==> config.mk <==
export PLATFORM = ihp-sg13g2
export DESIGN_NAME = decoder_2to4_seq_flat
export DESIGN_NICKNAME = d
export VERILOG_FILES = /design/src/rtl/decoder_2to4_seq_pkg.sv /design/src/rtl/decoder_2to4_seq_if.sv /design/src/rtl/decoder_2to4_seq_df.sv /design/src/rtl/decoder_2to4_seq.sv /design/src/flat_wrapper.sv
export SDC_FILE = /design/constraint.sdc
export NUM_CORES = 1
export LEC_CHECK = 0
export BUFFER_PORTS_ARGS = -buffer_cell sg13g2_buf_4
export CORE_MARGIN = 22
export CORE_UTILIZATION = 30
export DETAILED_ROUTE_END_ITERATION = 6
export PLACE_DENSITY = 0.46
export SKIP_LAST_GASP = 1
export SYNTH_ARGS = -nofsm -noshare
export SYNTH_HDL_FRONTEND = slang
export SYNTH_SLANG_ARGS = --single-unit
==> constraint.sdc <==
create_clock -name clk -period 2 [get_ports clk]
set_clock_uncertainty 0.05 [all_clocks]
set_input_delay 0.5 -clock clk [delete_from_list [all_inputs] [get_ports clk]]
set_output_delay 0.5 -clock clk [all_outputs]
set_load 0.01 [all_outputs]
==> src/rtl/decoder_2to4_seq_pkg.sv <==
// -----------------------------------------------------------------------------
// decoder_2to4_seq_pkg
// Shared definitions for the sequenced 2-to-4 decoder and its neighbours:
//   - state_e    : FSM state encoding (IDLE / DRIVE / GAP)
//   - LINE0..3   : one-hot line constants (also used by encoder benches)
//   - ctr_width(): width of the shared hold/gap down-counter
// -----------------------------------------------------------------------------
package decoder_2to4_seq_pkg;

    typedef enum logic [1:0] {
        ST_IDLE  = 2'd0,
        ST_DRIVE = 2'd1,
        ST_GAP   = 2'd2
    } state_e;

    localparam logic [3:0] LINE0 = 4'b0001;
    localparam logic [3:0] LINE1 = 4'b0010;
    localparam logic [3:0] LINE2 = 4'b0100;
    localparam logic [3:0] LINE3 = 4'b1000;

    // One counter serves both the hold and the gap phase, so it must be able
    // to hold the larger of the two reload values; never narrower than 1 bit.
    function automatic int ctr_width(input int hold_cycles, input int gap_cycles);
        int max_cycles;
        int w;
        max_cycles = (hold_cycles > gap_cycles) ? hold_cycles : gap_cycles;
        w          = $clog2(max_cycles + 1);
        return (w < 1) ? 1 : w;
    endfunction

endpackage

==> src/rtl/decoder_2to4_seq_if.sv <==
// -----------------------------------------------------------------------------
// decoder_2to4_seq_if
// Valid/ready code channel from an encoder (master) to the decoder (slave).
//   code_i     : 2-bit encoded line index   (master -> slave)
//   code_v_i   : code valid                 (master -> slave)
//   code_rdy_o : decoder can accept a code  (slave  -> master)
// -----------------------------------------------------------------------------
interface decoder_2to4_seq_if;

    logic [1:0] code_i;
    logic       code_v_i;
    logic       code_rdy_o;

    modport master (
        output code_i,
        output code_v_i,
        input  code_rdy_o
    );

    modport slave (
        input  code_i,
        input  code_v_i,
        output code_rdy_o
    );

endinterface

==> src/rtl/decoder_2to4_seq_df.sv <==
// -----------------------------------------------------------------------------
// decoder_2to4_df
// Pure combinational 2-to-4 decode.
//   code : 2-bit line index (0 -> line0 ... 3 -> line3)
//   line : one-hot line select
// -----------------------------------------------------------------------------
module decoder_2to4_df
    import decoder_2to4_seq_pkg::*;
(
    input  logic [1:0] code,
    output logic [3:0] line
);

    always_comb begin
        unique case (code)
            2'd0:    line = LINE0;
            2'd1:    line = LINE1;
            2'd2:    line = LINE2;
            default: line = LINE3;
        endcase
    end

endmodule

==> src/rtl/decoder_2to4_seq.sv <==
// -----------------------------------------------------------------------------
// decoder_2to4_seq
// Sequenced 2-to-4 decoder. Accepts one encoded code per valid/ready
// handshake, drives the matching one-hot line for HOLD_CYCLES cycles, then
// outputs all-zero for GAP_CYCLES cycles before accepting again.
//
// Ports:
//   clk      : rising-edge clock
//   rst_n    : asynchronous active-low reset
//   hs       : code channel (slave side): code_i, code_v_i, code_rdy_o
//   abort_i  : synchronous abort of the current hold/gap
//   d_o      : registered one-hot output (zero outside the hold)
//   busy_o   : high while in DRIVE or GAP
//   done_o   : one-cycle pulse when a hold completes without abort
//   cnt_o    : wrapping count of completed decodes
// -----------------------------------------------------------------------------
module decoder_2to4_seq
    import decoder_2to4_seq_pkg::*;
#(
    parameter int HOLD_CYCLES = 4,
    parameter int GAP_CYCLES  = 1,
    parameter int CNT_W       = 8
) (
    input  logic                 clk,
    input  logic                 rst_n,
    decoder_2to4_seq_if.slave    hs,
    input  logic                 abort_i,
    output logic [3:0]           d_o,
    output logic                 busy_o,
    output logic                 done_o,
    output logic [CNT_W-1:0]     cnt_o
);

    localparam int CTR_W = ctr_width(HOLD_CYCLES, GAP_CYCLES);

    // Counter reload values: the counter runs N-1 .. 0, so a phase lasts N cycles.
    localparam logic [CTR_W-1:0] HOLD_LOAD = CTR_W'(HOLD_CYCLES - 1);
    localparam logic [CTR_W-1:0] GAP_LOAD  = (GAP_CYCLES > 0) ? CTR_W'(GAP_CYCLES - 1) : '0;

    state_e           state;
    state_e           state_n;
    logic [CTR_W-1:0] ctr;
    logic             ctr_zero;
    logic             accept;
    logic [3:0]       line_dec;

    decoder_2to4_df u_df (
        .code (hs.code_i),
        .line (line_dec)
    );

    assign ctr_zero = (ctr == '0);
    assign accept   = hs.code_v_i & hs.code_rdy_o;

    // ---------------------------------------------------------------------
    // State register
    // ---------------------------------------------------------------------
    // NOTE: sequential state uses non-blocking assignments so every register
    // samples the pre-edge values, independent of statement order.
    always_ff @(posedge clk or negedge rst_n) begin
        if (!rst_n) begin
            state <= ST_IDLE;
        end else begin
            state <= state_n;
        end
    end

    // ---------------------------------------------------------------------
    // Next-state logic
    // ---------------------------------------------------------------------
    // NOTE: the default assignment at the top keeps this block free of
    // inferred latches on paths that do not change state.
    always_comb begin
        state_n = state;
        unique case (state)
            ST_IDLE: begin
                if (accept) begin
                    state_n = ST_DRIVE;
                end
            end
            ST_DRIVE: begin
                if (abort_i) begin
                    state_n = ST_IDLE;
                end else if (ctr_zero) begin
                    state_n = (GAP_CYCLES > 0) ? ST_GAP : ST_IDLE;
                end
            end
            ST_GAP: begin
                if (abort_i || ctr_zero) begin
                    state_n = ST_IDLE;
                end
            end
            default: state_n = ST_IDLE;
        endcase
    end

    // ---------------------------------------------------------------------
    // Combinational outputs
    // ---------------------------------------------------------------------
    // Abort blocks acceptance in the same cycle, so abort beats a valid code.
    always_comb begin
        hs.code_rdy_o = (state == ST_IDLE) && !abort_i;
        busy_o        = (state != ST_IDLE);
    end

    // ---------------------------------------------------------------------
    // Datapath: line register, hold/gap counter, done pulse, decode count
    // ---------------------------------------------------------------------
    // NOTE: all datapath registers are plain flops (no memories), so every
    // one of them takes its reset value asynchronously.
    always_ff @(posedge clk or negedge rst_n) begin
        if (!rst_n) begin
            d_o    <= '0;
            ctr    <= '0;
            done_o <= 1'b0;
            cnt_o  <= '0;
        end else begin
            done_o <= 1'b0;
            unique case (state)
                ST_IDLE: begin
                    if (accept) begin
                        // The line is captured here; code_i is ignored until IDLE.
                        d_o <= line_dec;
                        ctr <= HOLD_LOAD;
                    end else begin
                        d_o <= '0;
                    end
                end
                ST_DRIVE: begin
                    if (abort_i) begin
                        d_o <= '0;
                        ctr <= '0;
                    end else if (!ctr_zero) begin
                        ctr <= ctr - CTR_W'(1);
                    end else begin
                        d_o    <= '0;
                        done_o <= 1'b1;
                        cnt_o  <= cnt_o + CNT_W'(1);
                        ctr    <= GAP_LOAD;
                    end
                end
                ST_GAP: begin
                    d_o <= '0;
                    if (abort_i) begin
                        ctr <= '0;
                    end else if (!ctr_zero) begin
                        ctr <= ctr - CTR_W'(1);
                    end
                end
                default: begin
                    d_o <= '0;
                    ctr <= '0;
                end
            endcase
        end
    end

endmodule
==> src/flat_wrapper.sv <==
// flat-port wrapper written by rule: the top's interface ports become plain ports
module decoder_2to4_seq_flat import decoder_2to4_seq_pkg::*;
#(
    parameter int HOLD_CYCLES = 4,
    parameter int GAP_CYCLES  = 1,
    parameter int CNT_W       = 8
)
  (clk, rst_n, abort_i, d_o, busy_o, done_o, cnt_o, hs_code_i, hs_code_v_i, hs_code_rdy_o);
  decoder_2to4_seq_if hs_i ();
  input  logic clk;
  input  logic rst_n;
  input  logic abort_i;
  output logic [3:0] d_o;
  output logic busy_o;
  output logic done_o;
  output logic [CNT_W-1:0] cnt_o;
  input wire logic [$bits(hs_i.code_i)-1:0] hs_code_i;
  input wire logic [$bits(hs_i.code_v_i)-1:0] hs_code_v_i;
  output wire logic [$bits(hs_i.code_rdy_o)-1:0] hs_code_rdy_o;
  assign hs_i.code_i = hs_code_i;
  assign hs_i.code_v_i = hs_code_v_i;
  assign hs_code_rdy_o = hs_i.code_rdy_o;
  decoder_2to4_seq #(.HOLD_CYCLES(HOLD_CYCLES), .GAP_CYCLES(GAP_CYCLES), .CNT_W(CNT_W)) u_core (.clk(clk), .rst_n(rst_n), .hs(hs_i), .abort_i(abort_i), .d_o(d_o), .busy_o(busy_o), .done_o(done_o), .cnt_o(cnt_o));
endmodule
# --- Word-level counts from Yosys, hierarchy flattened ---
# Index checks and enable logic that the tools add are counted.
totals:
  register_bits: 18
  in_bits: 6
  out_inout_bits: 15
  word_cells: 46
op_classes:
  add_sub_neg: 2
  n_eq_ne: 8
  n_mux: 19
  bitwise: 2
  n_reduce_logical: 10
ops:
  columns: ["op", "n"]
  rows:
  - ["$mux W3", 5]
  - ["$mux W4", 3]
  - ["$pmux W4 S3", 1]
  - ["$pmux W3 S3", 1]
  - ["$add A8 B1 Y8 const B", 1]
  - ["$mux W2", 4]
  - ["$pmux W4 S2", 1]
  - ["$pmux W2 S3", 1]
  - ["$reduce_and A3 Y1", 2]
  - ["$eq A2 B1 Y1 const B", 2]
  - ["$eq A2 B2 Y1 const B", 2]
  - ["$logic_not A2 Y1", 2]
  - ["$ne A2 B1 Y1 const B", 2]
  - ["$logic_not A3 Y1", 1]
  - ["$mux W1", 3]
  - ["$ne A3 B2 Y1 const B", 1]
  - ["$ne A3 B3 Y1 const B", 1]
  - ["$sub A3 B1 Y3 const B", 1]
  - ["$reduce_and A2 Y1", 1]
  - ["$reduce_bool A2 Y1", 1]
  - ["$and A1 B1 Y1", 1]
  - ["$logic_and A1 B1 Y1", 1]
  - ["$logic_not A1 Y1", 1]
  - ["$logic_or A1 B1 Y1", 1]
  - ["$not A1 Y1", 1]

# --- Depth between registers and ports, before layout ---
# Gate-level depths: netlist of the first run.
logic_depth:
  ltp_word: 5
  depth_mapped: 6
  ltp_nobuf: 4

# --- Cells and area by module ---
# Synthesis of the first run repeated with hierarchy kept, for this count alone.
hier_totals:
  hier_cells: 82
  hier_area_um2: 1531.1
modules_own_cells:
  columns: ["module", "instances", "cells_each", "area_each_um2", "seq_area_each_um2"]
  rows:
  - ["decoder_2to4_seq", 1, 78, 1496.7, 881.8]
  - ["decoder_2to4_df", 1, 4, 34.5, 0.0]

# --- Least setup slack after synthesis of the first run ---
# No wires, ideal clock.
synth_path:
  kind: "input port to flip-flop"
  from: "in abort_i"
  to: "reg u_core.cnt_o[7]"
  setup_ns: 0.123
  t_arrival_ns: 1.181
  t_required_ns: 1.827
  slack_ns: 0.646
  stages: 5
  path_buffers: 1
  path_cell_list: "or2_1 -> buf_4 -> nor4_2 -> nand4_1 -> xnor2_1"
synth_between:
  elab_chain_cells: 2
synth_rtl:
  columns: ["element", "line", "source"]
  rows:
  - ["from (decl)", "flat_wrapper.sv:12", "input logic abort_i;"]
  - ["$not A1 Y1 (no source line)", null, null]
  - ["$reduce_and A3 Y1 (no source line)", null, null]
  - ["to (signal assigned)", "decoder_2to4_seq.sv:138", "cnt_o <= cnt_o + CNT_W'(1);"]
  - ["to (decl)", "decoder_2to4_seq.sv:31", "output logic [CNT_W-1:0] cnt_o"]
# Every way passes these cells.
# A chain may end at the register's enable or synchronous reset.

# --- Final worst setup path of the first run ---
layout_path:
  from: "in abort_i"
  to: "out hs_code_rdy_o"
layout_between:
  elab_chain_cells: 2
layout_rtl:
  columns: ["element", "line", "source"]
  rows:
  - ["$logic_not A1 Y1", "decoder_2to4_seq.sv:102", "hs.code_rdy_o = (state == ST_IDLE) && !abort_i;"]
  - ["$logic_and A1 B1 Y1", "decoder_2to4_seq.sv:102", null]
  - ["to (decl)", "flat_wrapper.sv:19", "output wire logic [$bits(hs_i.code_rdy_o)-1:0] hs_code_rdy_o;"]
# Every way passes these cells.

==> results of run 1 <==
per-layer routing:
layer	track usage (%)	up-vias	routed length, um
Metal5	0	-	0
Metal3	6.01	4	1510
Metal2	7.14	309	1320
Metal1	-	356	-
Metal4	0	0	16
power breakdown:
part,switching (uW),internal [uW]
clock network,84.7,94.8
registers,46.4,575
logic,87.5,97.7
total,219,768
Yosys cell counts, drive strengths merged:
| library cell | count | area [um^2] |
|---|---|---|
| nand2 | 12 | 87.1 |
| nand4 | 1 | 10.9 |
| nor2b | 1 | 9.07 |
| or3 | 1 | 12.7 |
| and3 | 1 | 12.7 |
| inv | 5 | 27.2 |
| nand3b | 1 | 12.7 |
| xor2 | 3 | 43.5 |
| nand3 | 6 | 54.4 |
| nor4 | 1 | 21.8 |
| nor3 | 3 | 27.2 |
| a21oi | 6 | 54.4 |
| nor2 | 5 | 36.3 |
| xnor2 | 6 | 87.1 |
| o21ai | 6 | 54.4 |
| or2 | 2 | 18.1 |
| nand2b | 4 | 36.3 |
| dfrbpq | 18 | 882 |
| a22oi | 1 | 10.8 |
| buf | 3 | 47.2 |
worst min path at each step:
stage | end | slack (ps) | depth (start not counted)
4_1_cts | u_core.cnt_o[7] | 250 | 1
6_report | u_core.cnt_o[7] | 240 | 1
5_1_grt | u_core.cnt_o[7] | 260 | 1
3_5_place_dp | u_core.cnt_o[7] | 240 | 1
2_1_floorplan | u_core.ctr[2] | 210 | 2
3_3_place_gp | u_core.cnt_o[7] | 230 | 1
metrics by stage:
stage          cell area, um^2  cells  hold WS, ps  setup WS, ps  power, uW
2_1_floorplan             1550     86          213           646        723
3_3_place_gp              1820    107          227           517        815
3_5_place_dp              1820    107          236           494        819
4_1_cts                   1900    114          246           523        999
5_1_grt                   1900    114          264           483       1040
6_report                  1900    114          240           517        987
registers in the layout, summed over array words and instances, names as in the netlist:
name           count
u_core.cnt_o       8
u_core.d_o         4
u_core.ctr         3
u_core.state       2
u_core.done_o      1
logic make-up after synthesis:
logic type,count (synthesis)
xor+xnor,9
buf+inv,8
flops,18
compound gates,13
simple gates,38
final cells by class:
type                            count  area (um^2)  share of cell area [%]
Clock buffer                        5         72.6                    3.82
Clock inverter                      2         10.9                   0.573
Inverter                            5         27.2                    1.43
Multi-Input combinational cell     60          590                    31.0
Sequential cell                    18          882                    46.4
Timing Repair Buffer               24          319                    16.8
worst register-to-register path: stages, from the launching register on:
cell and delay [ps]:
dfrbpq_1 180, buf_1 130, or2_1 200, nor4_2 290, nand4_1 180, xnor2_1 120
==> results.sh, run 1 <==
export IMPL_core_um2=4870
export IMPL_drv_fanout=0
export IMPL_ys_ff_latch=18
export IMPL_final_util_pct=39.1
export IMPL_vias_per_cell=5.87
export IMPL_finalNetCount=120
export IMPL_start_util_pct=31.8
export IMPL_io_pins=21
export IMPL_insertion_delay_ps=190
export IMPL_finalCritPeriodShare_pct=74.2
export IMPL_syn_num_nets=92
export IMPL_n_antenna_cell=0
export IMPL_crit_top_cell="buf_4"
export IMPL_n_fill_cell=324
export IMPL_relSlewSlack_pct=89.0
export IMPL_synth_comb_area_leader="simple AND/OR/NAND/NOR gates"
export IMPL_hold_start="u_core.cnt_o[7]"
export IMPL_cpLargestDelayFamily="simple AND/OR/NAND/NOR gates"
export IMPL_syn_inst=86
export IMPL_endpoint="hs_code_rdy_o"
export IMPL_muxShareOfSynthArea_pct=0
export IMPL_die_width_um=116
export IMPL_cp_slowest_cell="or2_1"
export IMPL_crit_path_max_incr_delay_ps=170
export IMPL_dieArea_um2=13400
export IMPL_synth_warnings=1
export IMPL_worstPathCellList="buf_4 -> or2_1 -> nor2_1 -> buf_4"
export IMPL_layout_commonest_cell="buf_4"
export IMPL_cts_made_buffers=5
export IMPL_clockRootBuffer="buf_4"
export IMPL_drtPass1Iterations=4
export IMPL_grt_pass1_vias=725
export IMPL_crit_cells=4
export IMPL_period_minus_slack_ps=1480
export IMPL_mostFrequentLayoutCells="25 x buf_4, 18 x dfrbpq_1, 12 x nand2_1, 7 x inv_1"
export IMPL_drive_gt1_share_pct=22.8
export IMPL_synth_area_um2=1550
export IMPL_cp_required_ps=1450
export IMPL_cts_buffer_depth=2
export IMPL_routed_wl_um=2850
export IMPL_cp_max_fo=6
export IMPL_status="complete, no violations"
export IMPL_port_buffers=20
export IMPL_r2r_cells=5
export IMPL_cp_start_kind="primary input"
export IMPL_synthXorXnorAreaFrac_pct=8.45
export IMPL_r2r_start="u_core.state[1]"
export IMPL_syn2layout_area_growth_pct=23.0
export IMPL_irDropWorstVdd_mv=3.80
export IMPL_grt_overflow=0
export IMPL_cp_num_buf_inv=2
export IMPL_cp_arrival_ps=930
export IMPL_hold_viol=0
export IMPL_clock_sinks=18
export IMPL_startpoint="abort_i"
export IMPL_setup_tns_ps=0
export IMPL_antenna_found_initial=0
export IMPL_hpwl_um=2250
export IMPL_rr_endpoint="u_core.cnt_o[7]"
export IMPL_cts_tree="built"
export IMPL_drtIter0Drc=48
export IMPL_setup_viol=0
export IMPL_crit_type="primary input to primary output"
export IMPL_finalMaxSlewViolations=0
export IMPL_holdCritPathClass="flip-flop to flip-flop"
export IMPL_fmax_ghz=0.674
export IMPL_powerDensity_nw_per_um2=519
export IMPL_gp_congestion=0.510
export IMPL_drv_cap=0
export IMPL_worst_pin_slew_ps=276
export IMPL_drtAntennaViolNets=0
export IMPL_die_height_um=116
export IMPL_routedWlPerCell_um=25.0
export IMPL_rsz0062_at_grt="no"
export IMPL_synth_compound_area_share_pct=7.74
export IMPL_grt_max_degree=9
export IMPL_postSynthAreaPerCell_um2=18.0
export IMPL_grt_pass1_wl_um=4610
export IMPL_ys_types=22
export IMPL_rrSetupSlack_ps=730
export IMPL_ctsHoldBuffers=0
export IMPL_drc=0
export IMPL_yosysSeqAreaShare_pct=57.0
export IMPL_leakage_uw=0.193
export IMPL_vias=669
export IMPL_grt_use_total_pct=3.26
export IMPL_yosys_area_share_simple_pct=21.9
export IMPL_critPathCaptureType="primary output"
export IMPL_ctsResizeCount=0
export IMPL_row_count=18
export IMPL_postCtsSetupBuffers=0
export IMPL_tap_cells=0
export IMPL_htree_levels=2
export IMPL_clk_pin_slew_ps=40
Power figures use the tool's default switching activity.
==> inputs of run 2 (changes only) <==
- ABC_AREA: default -> 1
- clock period: 2 -> 1.4 ns (I/O delays scaled with it)
==> results.sh, run 2 <==
export IMPL_grt_pass1_vias=677
export IMPL_combPwrFrac_pct=18.6
export IMPL_die_height_um=114
export IMPL_grt_pass1_wl_um=4020
export IMPL_dp_cells=112
export IMPL_drc=0
export IMPL_row_count=18
export IMPL_cts_tree="built"
export IMPL_syn_num_nets=94
export IMPL_cp_arrival_ps=790
export IMPL_irDropWorstVdd_mv=9.36
export IMPL_finalMaxSlewViolations=0
export IMPL_hold_viol=0
export IMPL_port_buffers=20
export IMPL_pwr_share_seq_pct=63.3
export IMPL_hold_start="u_core.cnt_o[7]"
export IMPL_setup_tns_ps=0
export IMPL_dieArea_um2=13100
export IMPL_synthMostInstantiatedCell="dfrbpq_1"
export IMPL_hpwl_um=2060
export IMPL_holdCritPathClass="flip-flop to flip-flop"
export IMPL_largest_register_ffs=8
export IMPL_synth_area_leaders="dfrbpq_1 59%, nand2_1 6.3%, xnor2_1 5.9%"
export IMPL_instances_no_fill=119
export IMPL_critPathCaptureType="primary output"
export IMPL_final_util_pct=39.6
export IMPL_netlist_area_leader_share_pct=59.3
export IMPL_routedWlPerCell_um=20.9
export IMPL_grt_use_total_pct=3.07
export IMPL_insertion_delay_ps=180
export IMPL_synth_area_leader_cell="dfrbpq_1"
export IMPL_io_pins=21
export IMPL_ctsHoldBuffers=0
export IMPL_rr_endpoint="u_core.cnt_o[6]"
export IMPL_rsz0062_at_grt="no"
export IMPL_ys_types=16
export IMPL_tap_cells=0
export IMPL_status="complete, no violations"
export IMPL_finalCritPeriodShare_pct=84.7
export IMPL_drive_gt1_share_pct=23.5
export IMPL_clockRootBuffer="buf_4"
export IMPL_largest_registers="u_core.cnt_o: 8 flops, u_core.d_o: 4 flops, u_core.ctr: 3 flops"
export IMPL_worst_pin_slew_ps=226
export IMPL_rrSetupSlack_ps=330
export IMPL_powerDensity_nw_per_um2=729
export IMPL_worst_slack_ps=214
export IMPL_post_place_ws_ps=183
export IMPL_ctsResizeCount=0
export IMPL_grt_max_degree=9
export IMPL_postSynthAreaPerCell_um2=16.9
export IMPL_switching_power_uw=291
export IMPL_clk_pin_slew_ps=40
export IMPL_cts_made_buffers=5
export IMPL_hold_depth=1
export IMPL_cp_required_ps=1000
export IMPL_synth_warnings=1
export IMPL_cp_start_kind="flip-flop"
export IMPL_cp_max_fo=4
export IMPL_postCtsSetupBuffers=0
export IMPL_swShare_pct=21.1
export IMPL_synth_area_um2=1490
export IMPL_post_synth_most_frequent_cells="18 x dfrbpq_1, 14 x inv_1, 13 x nand2_1, 8 x o21ai_1"
export IMPL_fmax_ghz=0.843
export IMPL_period_minus_slack_ps=1190
export IMPL_ys_ff_latch=18
export IMPL_p_total_uw=1380
export IMPL_yosysSeqAreaShare_pct=59.3
export IMPL_core_um2=4770
export IMPL_clkPwrFrac_pct=18.1
export IMPL_top_register="u_core.cnt_o"
export IMPL_finalNetCount=125
export IMPL_vias_per_cell=5.20
export IMPL_die_width_um=114
export IMPL_drtIter0Drc=13
export IMPL_syn2layout_area_growth_pct=27.1
export IMPL_mostFrequentLayoutCells="25 x buf_4, 18 x dfrbpq_1, 16 x inv_1, 13 x nand2_1, 8 x o21ai_1"
export IMPL_routed_wl_um=2490
export IMPL_cts_buffer_depth=2
export IMPL_drtAntennaViolNets=0
export IMPL_r2r_cells=6
export IMPL_p_int_uw=1090
export IMPL_min_to="u_core.cnt_o[7]"
export IMPL_vias=619
export IMPL_synthFlopType="dfrbpq_1"
export IMPL_drtPass1Iterations=2
export IMPL_start_util_pct=31.2
export IMPL_n_antenna_cell=0
export IMPL_grt_overflow=0
export IMPL_antenna_found_initial=0
export IMPL_crit_type="flip-flop to primary output"
export IMPL_clock_sinks=18
export IMPL_setup_viol=0
export IMPL_drv_fanout=0
export IMPL_htree_levels=2
export IMPL_layout_commonest_cell="buf_4"
export IMPL_syn_inst=88
export IMPL_relSlewSlack_pct=91.0
export IMPL_drv_cap=0
export IMPL_leakage_uw=0.187
export IMPL_r2r_start="u_core.ctr[0]"
export IMPL_gp_congestion=0.496
## run 2: cell types whose count changed in the layout (fill, tap and decap cells not counted), moves of 2 or more
| cell | previous run | this run |
|---|---|---|
| or2_1 | 2 | 0 |
| inv_1 | 7 | 16 |
| a21oi_1 | 6 | 3 |
| xor2_1 | 3 | 1 |
| o21ai_1 | 6 | 8 |
| nor2b_1 | 1 | 3 |
| nor2_2 | 0 | 2 |
## run 2: area by class of cell
cell class | count | area (um^2)
Multi-Input combinational cell | 56 | 528
Timing Repair Buffer | 24 | 319
Inverter | 14 | 76.2
Sequential cell | 18 | 882
Clock inverter | 2 | 10.9
Clock buffer | 5 | 72.6
Fill cell | 317 | 2880
## run 2: logic make-up after synthesis
kind of cell | count (synthesis) | synth area share [%]
and+or+nand+nor | 38 | 22.0
xor gates and xnor gates | 7 | 6.84
buffers and inverters | 14 | 5.13
AOI/OAI and AO/OA | 11 | 6.72
DFF | 18 | 59.3
## run 2: power by group through the flow
stage          clock network, uW  registers (uW)  logic (uW)
3_5_place_dp                   0             882         261
6_report                     249             872         256
2_1_floorplan                  0             879         129
5_1_grt                      280             881         286
4_1_cts                      259             873         262
3_3_place_gp                   0             880         260
## run 2: critical path, cell delays in order, from the launching register on
cell and delay (ps):
dfrbpq_1 200, nor2_1 90, inv_1 90, nor2_1 100, buf_4 120
## run 2: metal layers
metal	share of wire (%)	vias to the layer above	track usage (%)	wire, um
Metal1	-	354	-	-
Metal4	0	0	0	0
Metal3	41	0	4.50	1030
Metal2	59	265	8.29	1460
Metal5	0	-	0	0
## run 2: worst max path at each step
stage / from / to / slack (ps) / depth (start not counted)
after floorplan: abort_i / u_core.cnt_o[4] / 380 / 5
after global placement: abort_i / u_core.cnt_o[6] / 210 / 7
after detailed placement: abort_i / u_core.cnt_o[6] / 180 / 7
after CTS: u_core.state[1] / hs_code_rdy_o / 200 / 4
after global routing: u_core.state[1] / hs_code_rdy_o / 150 / 4
final: u_core.state[1] / hs_code_rdy_o / 210 / 4
## run 2: per-stage QoR
step           hold WS, ps  area, um^2
5_1_grt                245        1890
4_1_cts                239        1890
3_5_place_dp           228        1810
2_1_floorplan          235        1490
3_3_place_gp           228        1810
6_report               232        1890
==> inputs of run 3 (changes only) <==
- clock period: 1.4 -> 1.2 ns (I/O delays scaled with it)
==> results.sh, run 3 (synthesis gave the netlist of run 2 again) <==
export IMPL_n_fill_cell=304
export IMPL_mostFrequentLayoutCells="25 x buf_4, 18 x dfrbpq_1, 15 x inv_1, 13 x nand2_1, 8 x o21ai_1"
export IMPL_critPathCaptureType="primary output"
export IMPL_dp_cells=112
export IMPL_grt_util_metal2_pct=8.21
export IMPL_htree_levels=2
export IMPL_vias_per_cell=5.11
export IMPL_die_height_um=114
export IMPL_drtIter0Drc=18
export IMPL_finalMaxSlewViolations=0
export IMPL_row_count=18
export IMPL_metal4_usage_pct=0
export IMPL_cts_buffer_depth=2
export IMPL_routedWlPerCell_um=21.1
export IMPL_dieArea_um2=13100
export IMPL_postCtsSetupBuffers=0
export IMPL_rrSetupSlack_ps=200
export IMPL_worst_pin_slew_ps=190
export IMPL_cp_arrival_ps=740
export IMPL_crit_type="flip-flop to primary output"
export IMPL_grt_max_degree=9
export IMPL_grt_pass1_vias=704
export IMPL_period_minus_slack_ps=1090
export IMPL_clk_pin_slew_ps=40
export IMPL_ff_latch_area_um2=882
export IMPL_hpwl_um=2020
export IMPL_grt_util_metal3_pct=5.03
export IMPL_holdCritPathClass="flip-flop to flip-flop"
export IMPL_antenna_found_initial=0
export IMPL_relSlewSlack_pct=92.4
export IMPL_gp_congestion=0.496
export IMPL_core_um2=4770
export IMPL_leakage_uw=0.190
export IMPL_powerDensity_nw_per_um2=854
export IMPL_cp_required_ps=850
export IMPL_largest_registers="u_core.cnt_o: 8 flops, u_core.d_o: 4 flops, u_core.ctr: 3 flops"
export IMPL_layout_commonest_cell="buf_4"
export IMPL_io_pins=21
export IMPL_drive_gt1_share_pct=26.1
export IMPL_setup_viol=0
export IMPL_port_buffers=20
export IMPL_hold_viol=0
export IMPL_largest_register_ffs=8
export IMPL_drv_cap=0
export IMPL_die_width_um=114
export IMPL_fmax_ghz=0.917
export IMPL_drtAntennaViolNets=0
export IMPL_grt_overflow=0
export IMPL_grt_use_total_pct=3.21
export IMPL_finalCritPeriodShare_pct=90.9
export IMPL_drv_fanout=0
export IMPL_cts_made_buffers=5
export IMPL_cp_start_kind="flip-flop"
export IMPL_rsz0062_at_grt="no"
export IMPL_status="complete, no violations"
export IMPL_drtPass1Iterations=2
export IMPL_clockRootBuffer="buf_4"
export IMPL_n_antenna_cell=0
export IMPL_grt_pass1_wl_um=4160
export IMPL_tap_cells=0
export IMPL_start_util_pct=31.2
export IMPL_syn2layout_area_growth_pct=27.6
export IMPL_top_register="u_core.cnt_o"
export IMPL_routed_wl_um=2510
export IMPL_instances_no_fill=119
export IMPL_irDropWorstVdd_mv=8.95
export IMPL_setup_tns_ps=0
export IMPL_finalNetCount=125
export IMPL_cp_max_fo=4
export IMPL_insertion_delay_ps=180
export IMPL_vias=608
export IMPL_clock_sinks=18
export IMPL_multi_input_area_um2=532
export IMPL_busiest_layer="Metal2"
export IMPL_hold_ws_ps=232
export IMPL_drc=0
export IMPL_cts_tree="built"
## run 3: what timing repair did
item | 4_1_cts | 5_1_grt
hold buffers | 0 | 0
endpoints found under the setup margin | 0 | 1
resized for setup | 0 | 2
endpoints found under the hold margin | 0 | 0
## run 3: worst max-delay path, cell delays in order (launching register included)
cell	delay [ps]
dfrbpq_1	210
nor2_2	90
inv_2	60
nor2_1	90
buf_4	120
## run 3: final cells by class
type	count	share of cell area (%)
clock buffer	5	3.83
clock inverter	2	0.574
sequential	18	46.5
multi-input combinational	56	28.0
inverter	14	4.11
timing repair buffer	24	16.9
## run 3: per-layer routing
layer | wire (um) | up-vias
Metal1 | - | 351
Metal2 | 1430 | 255
Metal3 | 1070 | 2
Metal4 | 3 | 0
Metal5 | 0 | -
## run 3: worst paths after layout
| kind | startpoint | to | cells after the start |
|---|---|---|---|
| setup / recovery | u_core.state[1] | hs_code_rdy_o | 4 |
| hold / removal | u_core.cnt_o[7] | u_core.cnt_o[7] | 1 |
| setup reg to reg | u_core.ctr[0] | u_core.cnt_o[4] | 5 |
| hold reg to reg | u_core.cnt_o[7] | u_core.cnt_o[7] | 1 |
| max in group asynchronous | rst_n | u_core.d_o[2] | 2 |
| min in group asynchronous | rst_n | u_core.cnt_o[2] | 1 |
## run 3: power breakdown
part           internal [uW]  switching, uW
sequential               955           63.1
clock                    158            139
combinational            156            149
total                   1270            351
## run 3: per-stage QoR
stage | cell area [um^2] | setup WS (ps) | total power (uW) | utilization [%]
after floorplan | 1490 | 234 | 1180 | -
after global placement | 1810 | 103 | 1330 | 37.9
after detailed placement | 1810 | 109 | 1330 | 37.9
after CTS | 1890 | 28.8 | 1640 | 39.6
after global routing | 1900 | 21.7 | 1720 | 39.8
final | 1900 | 109 | 1620 | 39.8
